--- src/rtl/event_arbiter_if.sv ---
// Requester, log-sink and status signals of the event arbiter.
// The arbiter uses the slave view; the requesters and sink use the master view.
interface event_arbiter_if #(
  parameter int NUM_REQ   = 4,
  parameter int PAYLOAD_W = 16,
  parameter int TIME_W    = 32
);
  localparam int SRC_W = (NUM_REQ > 1) ? $clog2(NUM_REQ) : 1;

  logic [NUM_REQ-1:0]           req_valid;
  logic [NUM_REQ-1:0]           req_ready;
  logic [3*NUM_REQ-1:0]         req_level;
  logic [PAYLOAD_W*NUM_REQ-1:0] req_payload;
  logic [NUM_REQ-1:0]           req_done;

  logic                         out_valid;
  logic                         out_ready;
  logic [SRC_W-1:0]             out_src;
  logic [2:0]                   out_level;
  logic [PAYLOAD_W-1:0]         out_payload;
  logic [TIME_W-1:0]            out_time;

  logic [15:0]                  err_count;
  logic                         halt;

  modport master (
    output req_valid, req_level, req_payload, req_done, out_ready,
    input  req_ready, out_valid, out_src, out_level, out_payload, out_time,
           err_count, halt
  );

  modport slave (
    input  req_valid, req_level, req_payload, req_done, out_ready,
    output req_ready, out_valid, out_src, out_level, out_payload, out_time,
           err_count, halt
  );
endinterface

--- src/rtl/event_arbiter.sv ---
// Round-robin event arbiter feeding a single-entry timestamped log register.
// state   | meaning
// RUN     | arbitrating requesters into the log register
// DRAIN   | FATAL granted; no more grants, waiting for the sink to take it
// HALTED  | terminal until reset; halt=1, no grants
module event_arbiter #(
  parameter int NUM_REQ   = 4,
  parameter int PAYLOAD_W = 16,
  parameter int TIME_W    = 32
) (
  input logic           clk,
  input logic           rst_n,
  event_arbiter_if.slave bus
);
  localparam int SRC_W = (NUM_REQ > 1) ? $clog2(NUM_REQ) : 1;
  localparam logic [2:0] LVL_INFO  = 3'd2;
  localparam logic [2:0] LVL_ERROR = 3'd4;
  localparam logic [2:0] LVL_FATAL = 3'd5;

  typedef enum logic [1:0] {
    ST_RUN,
    ST_DRAIN,
    ST_HALTED
  } state_t;

  state_t               state;
  logic [SRC_W-1:0]     ptr;
  logic [TIME_W-1:0]    timestamp;

  logic [2:0]           lvl_arr [NUM_REQ];
  logic [PAYLOAD_W-1:0] pay_arr [NUM_REQ];

  logic                 gnt_found;
  logic [SRC_W-1:0]     gnt_idx;
  logic [SRC_W:0]       cand;
  logic [SRC_W-1:0]     cand_idx;
  logic [SRC_W-1:0]     ptr_next;
  logic [2:0]           gnt_level;
  logic                 reg_free;
  logic                 accept;
  logic                 grant;
  logic                 all_done;

  for (genvar g = 0; g < NUM_REQ; g++) begin : g_unpack
    assign lvl_arr[g] = bus.req_level[3*g +: 3];
    assign pay_arr[g] = bus.req_payload[PAYLOAD_W*g +: PAYLOAD_W];
  end

  assign accept   = bus.out_valid & bus.out_ready;
  assign reg_free = ~bus.out_valid | bus.out_ready;
  assign all_done = (&bus.req_done) & ~(|bus.req_valid);

  // First valid requester at or after ptr, wrapping modulo NUM_REQ.
  always_comb begin
    gnt_found = 1'b0;
    gnt_idx   = '0;
    cand      = '0;
    cand_idx  = '0;
    for (int k = 0; k < NUM_REQ; k++) begin
      cand = {1'b0, ptr} + (SRC_W+1)'(k);
      if (cand >= (SRC_W+1)'(NUM_REQ)) begin
        cand = cand - (SRC_W+1)'(NUM_REQ);
      end
      cand_idx = cand[SRC_W-1:0];
      if (!gnt_found && bus.req_valid[cand_idx]) begin
        gnt_found = 1'b1;
        gnt_idx   = cand_idx;
      end
    end
  end

  // rst_n gates the grant so req_ready is zero the moment reset asserts.
  assign grant = rst_n & (state == ST_RUN) & reg_free & gnt_found;

  always_comb begin
    bus.req_ready = '0;
    if (grant) begin
      bus.req_ready[gnt_idx] = 1'b1;
    end
  end

  // Undefined tones 6 and 7 are logged as INFO.
  always_comb begin
    gnt_level = lvl_arr[gnt_idx];
    if (gnt_level > LVL_FATAL) begin
      gnt_level = LVL_INFO;
    end
  end

  assign ptr_next = (gnt_idx == SRC_W'(NUM_REQ - 1)) ? '0 : gnt_idx + 1'b1;

  always_ff @(posedge clk or negedge rst_n) begin
    if (!rst_n) begin
      state           <= ST_RUN;
      ptr             <= '0;
      timestamp       <= '0;
      bus.out_valid   <= 1'b0;
      bus.out_src     <= '0;
      bus.out_level   <= '0;
      bus.out_payload <= '0;
      bus.out_time    <= '0;
      bus.err_count   <= '0;
      bus.halt        <= 1'b0;
    end else begin
      timestamp <= timestamp + 1'b1;

      if (accept) begin
        bus.out_valid <= 1'b0;
        if (bus.out_level >= LVL_ERROR && bus.err_count != 16'hFFFF) begin
          bus.err_count <= bus.err_count + 16'd1;
        end
      end

      // A grant implies the register is free, so it overrides the clear above.
      if (grant) begin
        bus.out_valid   <= 1'b1;
        bus.out_src     <= gnt_idx;
        bus.out_level   <= gnt_level;
        bus.out_payload <= pay_arr[gnt_idx];
        bus.out_time    <= timestamp;
        ptr             <= ptr_next;
      end

      case (state)
        ST_RUN: begin
          if (grant && gnt_level == LVL_FATAL) begin
            state <= ST_DRAIN;
          end else if (all_done && reg_free) begin
            state    <= ST_HALTED;
            bus.halt <= 1'b1;
          end
        end
        ST_DRAIN: begin
          // Only the FATAL record can be in the register here.
          if (accept) begin
            state    <= ST_HALTED;
            bus.halt <= 1'b1;
          end
        end
        ST_HALTED: begin
          bus.halt <= 1'b1;
        end
        default: begin
          state <= ST_HALTED;
          bus.halt <= 1'b1;
        end
      endcase
    end
  end
endmodule

--- src/flat_wrapper.sv ---
// flat-port wrapper written by rule: the top's interface ports become plain ports
module event_arbiter_flat 
#(
  parameter int NUM_REQ   = 4,
  parameter int PAYLOAD_W = 16,
  parameter int TIME_W    = 32
)
  (clk, rst_n, bus_req_valid, bus_req_level, bus_req_payload, bus_req_done, bus_out_ready, bus_req_ready, bus_out_valid, bus_out_src, bus_out_level, bus_out_payload, bus_out_time, bus_err_count, bus_halt);
  event_arbiter_if #(.NUM_REQ(NUM_REQ), .PAYLOAD_W(PAYLOAD_W), .TIME_W(TIME_W)) bus_i ();
  input logic clk;
  input logic rst_n;
  input wire logic [$bits(bus_i.req_valid)-1:0] bus_req_valid;
  input wire logic [$bits(bus_i.req_level)-1:0] bus_req_level;
  input wire logic [$bits(bus_i.req_payload)-1:0] bus_req_payload;
  input wire logic [$bits(bus_i.req_done)-1:0] bus_req_done;
  input wire logic [$bits(bus_i.out_ready)-1:0] bus_out_ready;
  output wire logic [$bits(bus_i.req_ready)-1:0] bus_req_ready;
  output wire logic [$bits(bus_i.out_valid)-1:0] bus_out_valid;
  output wire logic [$bits(bus_i.out_src)-1:0] bus_out_src;
  output wire logic [$bits(bus_i.out_level)-1:0] bus_out_level;
  output wire logic [$bits(bus_i.out_payload)-1:0] bus_out_payload;
  output wire logic [$bits(bus_i.out_time)-1:0] bus_out_time;
  output wire logic [$bits(bus_i.err_count)-1:0] bus_err_count;
  output wire logic [$bits(bus_i.halt)-1:0] bus_halt;
  assign bus_i.req_valid = bus_req_valid;
  assign bus_i.req_level = bus_req_level;
  assign bus_i.req_payload = bus_req_payload;
  assign bus_i.req_done = bus_req_done;
  assign bus_i.out_ready = bus_out_ready;
  assign bus_req_ready = bus_i.req_ready;
  assign bus_out_valid = bus_i.out_valid;
  assign bus_out_src = bus_i.out_src;
  assign bus_out_level = bus_i.out_level;
  assign bus_out_payload = bus_i.out_payload;
  assign bus_out_time = bus_i.out_time;
  assign bus_err_count = bus_i.err_count;
  assign bus_halt = bus_i.halt;
  event_arbiter #(.NUM_REQ(NUM_REQ), .PAYLOAD_W(PAYLOAD_W), .TIME_W(TIME_W)) u_core (.clk(clk), .rst_n(rst_n), .bus(bus_i));
endmodule
--- config.mk ---
export PLATFORM = ihp-sg13g2
export DESIGN_NAME = event_arbiter_flat
export DESIGN_NICKNAME = d
export VERILOG_FILES = /design/src/rtl/event_arbiter_if.sv /design/src/rtl/event_arbiter.sv /design/src/flat_wrapper.sv
export SDC_FILE = /design/constraint.sdc
export NUM_CORES = 1
export LEC_CHECK = 0
export ABC_AREA = 1
export ABC_CLOCK_PERIOD_IN_PS = 2200
export BUFFER_PORTS_ARGS = -buffer_cell sg13g2_buf_2
export CORE_MARGIN = 17
export CORE_UTILIZATION = 47
export DETAILED_ROUTE_END_ITERATION = 10
export PLACE_DENSITY_LB_ADDON = 0.3
export SLEW_MARGIN = 20
export SYNTH_ARGS = -nofsm -noshare
export SYNTH_HDL_FRONTEND = slang
export SYNTH_SLANG_ARGS = --single-unit
export TNS_END_PERCENT = 50
--- constraint.sdc ---
create_clock -name clk -period 2.2 [get_ports clk]
set_clock_uncertainty 0.1 [all_clocks]
set_input_delay 0.22 -clock clk [delete_from_list [all_inputs] [get_ports clk]]
set_output_delay 0.22 -clock clk [all_outputs]
set_load 0.1 [all_outputs]
* Yosys cells after proc, flatten, opt, wreduce, memory -nomap -nowiden
Index checks and enable logic that the tools add are counted.
** Cells by class
- Add/subtract/negate cells :: 10
- $lt $le $gt $ge :: 13
- Equal/unequal tests :: 9
- Multiplexer cells :: 41
- Bitwise gates (word level) :: 10
- Reductions and logical operators :: 17
** Operators by type and width (count)
- adder 32 x 1 -> 32 bit (second input constant) :: 1
- binary-select mux 16 bit (select 2 bit) :: 1
- two-way mux 16 bit :: 2
- two-way mux 2 bit :: 12
- adder 16 x 1 -> 16 bit (second input constant) :: 1
- inequality test 16 bit (second input constant) :: 1
- greater-or-equal comparator 3 bit (second input constant) :: 5
- less-than comparator 2 x 3 -> 1 bit (second input constant) :: 5
- two-way mux 1 bit :: 14
- two-way mux 3 bit :: 3
- binary-select mux 1 bit (select 2 bit) :: 4
- subtractor 2 x 1 -> 2 bit (second input constant) :: 4
- logical AND 1 bit :: 7
- adder 2 x 2 -> 3 bit (second input constant) :: 2
- binary-select mux 3 bit (select 2 bit) :: 1
- case mux 2 bit (3 select lines) :: 1
- AND reduction 3 bit :: 2
- AND 1 bit :: 5
- equality test 2 bit (second input constant) :: 2
- two-way mux 4 bit :: 1
- inequality test 2 bit (second input constant) :: 2
- AND reduction 4 bit :: 1
- OR reduction 4 bit :: 1
- adder 2 x 1 -> 3 bit (second input constant) :: 1
- other kinds (17) :: 21
** Storage, ports and cells
- Register bits after elaboration :: 107
- Input bits :: 87
- Output and inout bits :: 75
- Logic and storage cells :: 110

* Depth between registers and ports, before layout
- Depth after elaboration :: 24
- Mapped depth :: 21
- Gate-level depth less buffers :: 20

* Worst setup path after synthesis
No wires, ideal clock.
- Kind :: reg2reg
- Start point :: register, netlist name u_core.bus.err_count[0]
- End point :: register, netlist name u_core.bus.err_count[4]
- Setup time :: 140 ps
- Arrival time :: 2194 ps
- Required time :: 1960 ps
- Setup slack :: -234 ps
- Stages on the path, launching flop included :: 22
- Path buffers :: 1
- Clock period less this slack :: 2434 ps
- Cell sequence :: dfrbpq_1 -> inv_1 -> nor3_1 -> nand3_1 -> nor2_1 -> inv_1 -> nor2_1 -> nand2_1 -> nor2_1 -> nand2_1 -> nor2_1 -> inv_1 -> nor2_1 -> inv_1 -> nor2_1 -> and2_1 -> nand3_1 -> nand2_1 -> buf_1 -> inv_1 -> and3_1 -> xor2_1
** Between the ends
- Word-level cells in the longest chain between the ends :: 3
- Elaborated cells between the ends (all ways) :: 4
- Classes of those cells :: add/sub: 1; eq/ne: 1; reduce/logical: 2
** Ends and longest elaborated chain
- parallel branches: the longest is 3 deep, another holds adder 16 x 1 -> 16 bit
Parallel ways; which one is timed is not known.
A chain may end at the register's enable or synchronous reset.

* Worst setup path after layout
- Start point :: register u_core.timestamp[1]
- End point :: register u_core.timestamp[29]
** Between the ends
- Word-level cells in the longest chain between the ends :: 1
** Ends and longest elaborated chain
- start: declaration :: line event_arbiter.sv:28 : logic [TIME_W-1:0] timestamp;
- start signal: assignment :: line event_arbiter.sv:105 : timestamp <= timestamp + 1'b1;
- adder 32 x 1 -> 32 bit :: line event_arbiter.sv:105
No other way between the ends.

==> impl_metrics.csv <==
group,metric,value,unit
run_status,status,"complete, but fails checks",
run_status,failed_checks,"fanout limit",
timing,slew_violations,0,
die,num_rows,35,
synth,synth_top_area_cell,"dfrbpq_1",
worst_setup_path,crit_type,"reg2reg",
final_layout,post-route-util,63.9,%
synth,syn_area,8880,sq um
timing,hold_viol,0,
pwr,power_density,328,nW/um^2
pwr,p_switching,0.561,mW
route,wire_per_inst,25.6,um
worst_setup_path,cp-end-kind,"register",
timing,fin_ws,68.9,ps
route,wl_metal2,10.8,mm
final_layout,syn_to_final_growth,30.3,%
clock_network,cts_buffers,17,
route,wl_metal3,8.23,mm
route,via_per_inst,5.74,
die,taps,0,
pwr,pwr-share-comb,4.3,%
final_layout,multi_input_area,3130,sq um
grt,grt_antenna_before_repair,0,
synth,ys_types,25,
grt,grt_pass1_wl,29.5,mm
worst_setup_path,worstSetupStartpointType,"register",
placed_design,port_buffers,161,
clock_network,cts_root_buffer,"buf_4",
synth,yosys_warnings,1,
timing,timing.hold.ws,24.2,ps
timing,setup_tns,0,ps
synth,seq_area_frac_synth,59.0,%
grt,grt_usage,8.70,%
die,core_area,18100,sq um
timing,max_slew_margin,88.4,%
worst_setup_path,cpMaxStageDelayCell,"dfrbpq_2",
worst_setup_path,arrival,2250,ps
synth,yosysMostFrequentCell,"dfrbpq_1",
die,ioPinCount,162,
pwr,ir_worst_vdd,0.00381,V
worst_setup_path,max_stage_delay,200,ps
route,wl,19.5,mm
run,drv_cap,0,
timing,setup_viol,0,
grt,grt_remaining_overflow,0,
pwr,p_leak,487,nW
timing,post-route-period-util,96.9,%
die,die_h,171,um
final_layout,regArea,5250,sq um
route,dr_wl_metal4,471,um
synth,avgSynthCellArea,17.4,sq um
worst_setup_path,path_cells,"nand2_2 -> nor3_2 -> nand4_1 -> nor3_2 -> nand4_1 -> nor3_2 -> nand4_1 -> nor3_2 -> nand4_1 -> nor3_2 -> nand3_1 -> nor2b_2",
synth,yosys-top-cells-area,"dfrbpq_1 59%, xnor2_1 4.7%, nand2_1 4.6%, inv_1 4.4%, o21ai_1 4.3%",
final_layout,antenna-diode-count,0,
route,drt_first_pass_iters,5,
pwr,internal-power,3.23,mW
clock_network,cts_buffer_depth,2,
route,dr_total_vias,4355,
clock_network,h-tree-depth,4,
clock_network,cts_sinks,107,
worst_setup_path,path_max_fanout,5,
grt,grt_max_degree,17,
timing,rsz0062_at_grt,"true",
final_layout,final_nets,833,
worst_setup_path,required,2320,ps
worst_setup_path,crit_top_cell,"nor3_2",
route,drc_errors,0,
die,dieArea,29400,sq um
pwr,p_total,3.79,mW
synth,synth_ff_type,"dfrbpq_1",
timing,drv_fanout,1,
clock_network,clk_pin_slew,40,ps
route,ant_nets,0,
timing,worst_pin_slew,291,ps
route,drt-initial-drc-count,282,
clock_network,clk_latency,330,ps
timing,fmax,469,MHz
placed_design,pre_cts_slack,-21.5,ps
pwr,swShare,14.8,%
synth,syn-num-nets,598,
clock_network,cts_tree,"done",
die,start_util,49.1,%
final_layout,fill_cells,885,
synth,ys_ff_latch,107,
synth,netlist_instances,511,
placed_design,hpwl,15.5,mm
min_path,worstHoldPathType,"in2reg",
placed_design,gp_congestion,0.489,
pwr,p_seq_share,67.2,%
pwr,pwr-share-clk,28.6,%
timing,min_period,2130,ps
synth,yosys.area.top_type_share,59.0,%
die,dieWidth,171,um
grt,grt_pass1_vias,4445,
synth,synthTopCellsByCount,"107 x dfrbpq_1, 72 x inv_1, 56 x nand2_1",
final_layout,drive_gt1_share,28.9,%
stage by stage:
step	instance area (sq um)	instances
finish	11600	759
global route	11600	759
CTS	11400	746
detailed placement	10800	708
global placement	10800	708
floorplan	8910	511
power by group through the flow:
stage / clock network (mW) / logic (mW) / registers [mW]
2_1_floorplan: 0 / 0.0445 / 2.58
3_3_place_gp: 0 / 0.145 / 2.58
3_5_place_dp: 0 / 0.151 / 2.58
4_1_cts: 1.11 / 0.159 / 2.55
5_1_grt: 1.17 / 0.176 / 2.55
6_report: 1.08 / 0.162 / 2.55
worst paths after layout:
| path | cells after the start | end | slack (ps) | startpoint |
|---|---|---|---|---|
| max in group asynchronous | 5 | u_core.bus.err_count[5]$_DFFE_PN0P_ | 1000 | rst_n |
| setup reg to reg | 12 | u_core.timestamp[29]$_DFF_PN0_ | 70 | u_core.timestamp[1]$_DFF_PN0_ |
| min in group asynchronous | 1 | u_core.timestamp[24]$_DFF_PN0_ | 40 | rst_n |
| hold / removal | 3 | u_core.bus.out_valid$_DFFE_PN0P_ | 20 | bus_out_ready |
| hold reg to reg | 1 | u_core.timestamp[12]$_DFF_PN0_ | 180 | u_core.timestamp[12]$_DFF_PN0_ |
| setup / recovery | 12 | u_core.timestamp[29]$_DFF_PN0_ | 70 | u_core.timestamp[1]$_DFF_PN0_ |
logic make-up (layout without fill, tap and decap cells):
group	Yosys count	in the layout	synth area share, %
AO/OA/AOI/OAI	116	116	13.4
flip-flops	107	107	59.0
multiplexers	7	7	1.45
AND/OR/NAND/NOR	155	155	14.7
buffers and inverters	95	343	6.38
XOR/XNOR	31	31	5.07
registers in the layout, indices dropped and copies added (netlist names):
| register | count |
|---|---|
| u_core.timestamp | 32 |
| u_core.bus.out_src | 2 |
| u_core.ptr | 2 |
| u_core.state | 2 |
| u_core.bus.out_level | 3 |
| u_core.bus.err_count | 16 |
| u_core.bus.out_time | 32 |
| u_core.bus.out_payload | 16 |
| u_core.bus.out_valid | 1 |
| u_core.bus.halt | 1 |
final cells by class:
cell class / instances / share of cell area, %
repair buffers: 239 / 19.8
clock inverters: 5 / 0.235
clock buffers: 27 / 4.01
flip-flops and latches: 107 / 45.4
multi-input cells: 309 / 27.1
inverters: 72 / 3.43
worst max-delay path: cells and delay by family, from the launching register on:
kind          cells  cell delay [ps]
simple gates     12             1720
flops             1              200
layout by cell type (no fill, tap or decap), types with 8 or more instances in the layout:
cell type,instances
buf_8,18
nand2_1,55
buf_2,165
o21ai_1,42
nand3_1,12
dfrbpq_1,100
nor3_2,10
a22oi_1,28
and2_1,15
a21oi_1,28
nand4_1,9
xnor2_1,29
nor2b_1,8
buf_1,69
a221oi_1,11
inv_1,74
nor2_1,29
timing repair:
| item | in CTS | in global routing |
|---|---|---|
| hold buffers | 6 | 1 |
| hold endpoints to repair | 5 | 1 |
| cloned | 0 | 0 |
| pin swaps | 0 | 9 |
| gates resized for setup | 2 | 18 |
| setup buffers | 0 | 12 |
| endpoints found under the setup margin | 3 | 49 |
per-layer routing:
| metal | vias to the layer above | track usage (%) | share of wire, % |
|---|---|---|---|
| Metal5 | - | 0 | 0.021 |
| Metal4 | 2 | 0 | 2.4 |
| Metal3 | 105 | 13.0 | 42 |
| Metal2 | 1981 | 22.9 | 55 |
| Metal1 | 2267 | - | - |
Power figures use the tool's default switching activity.
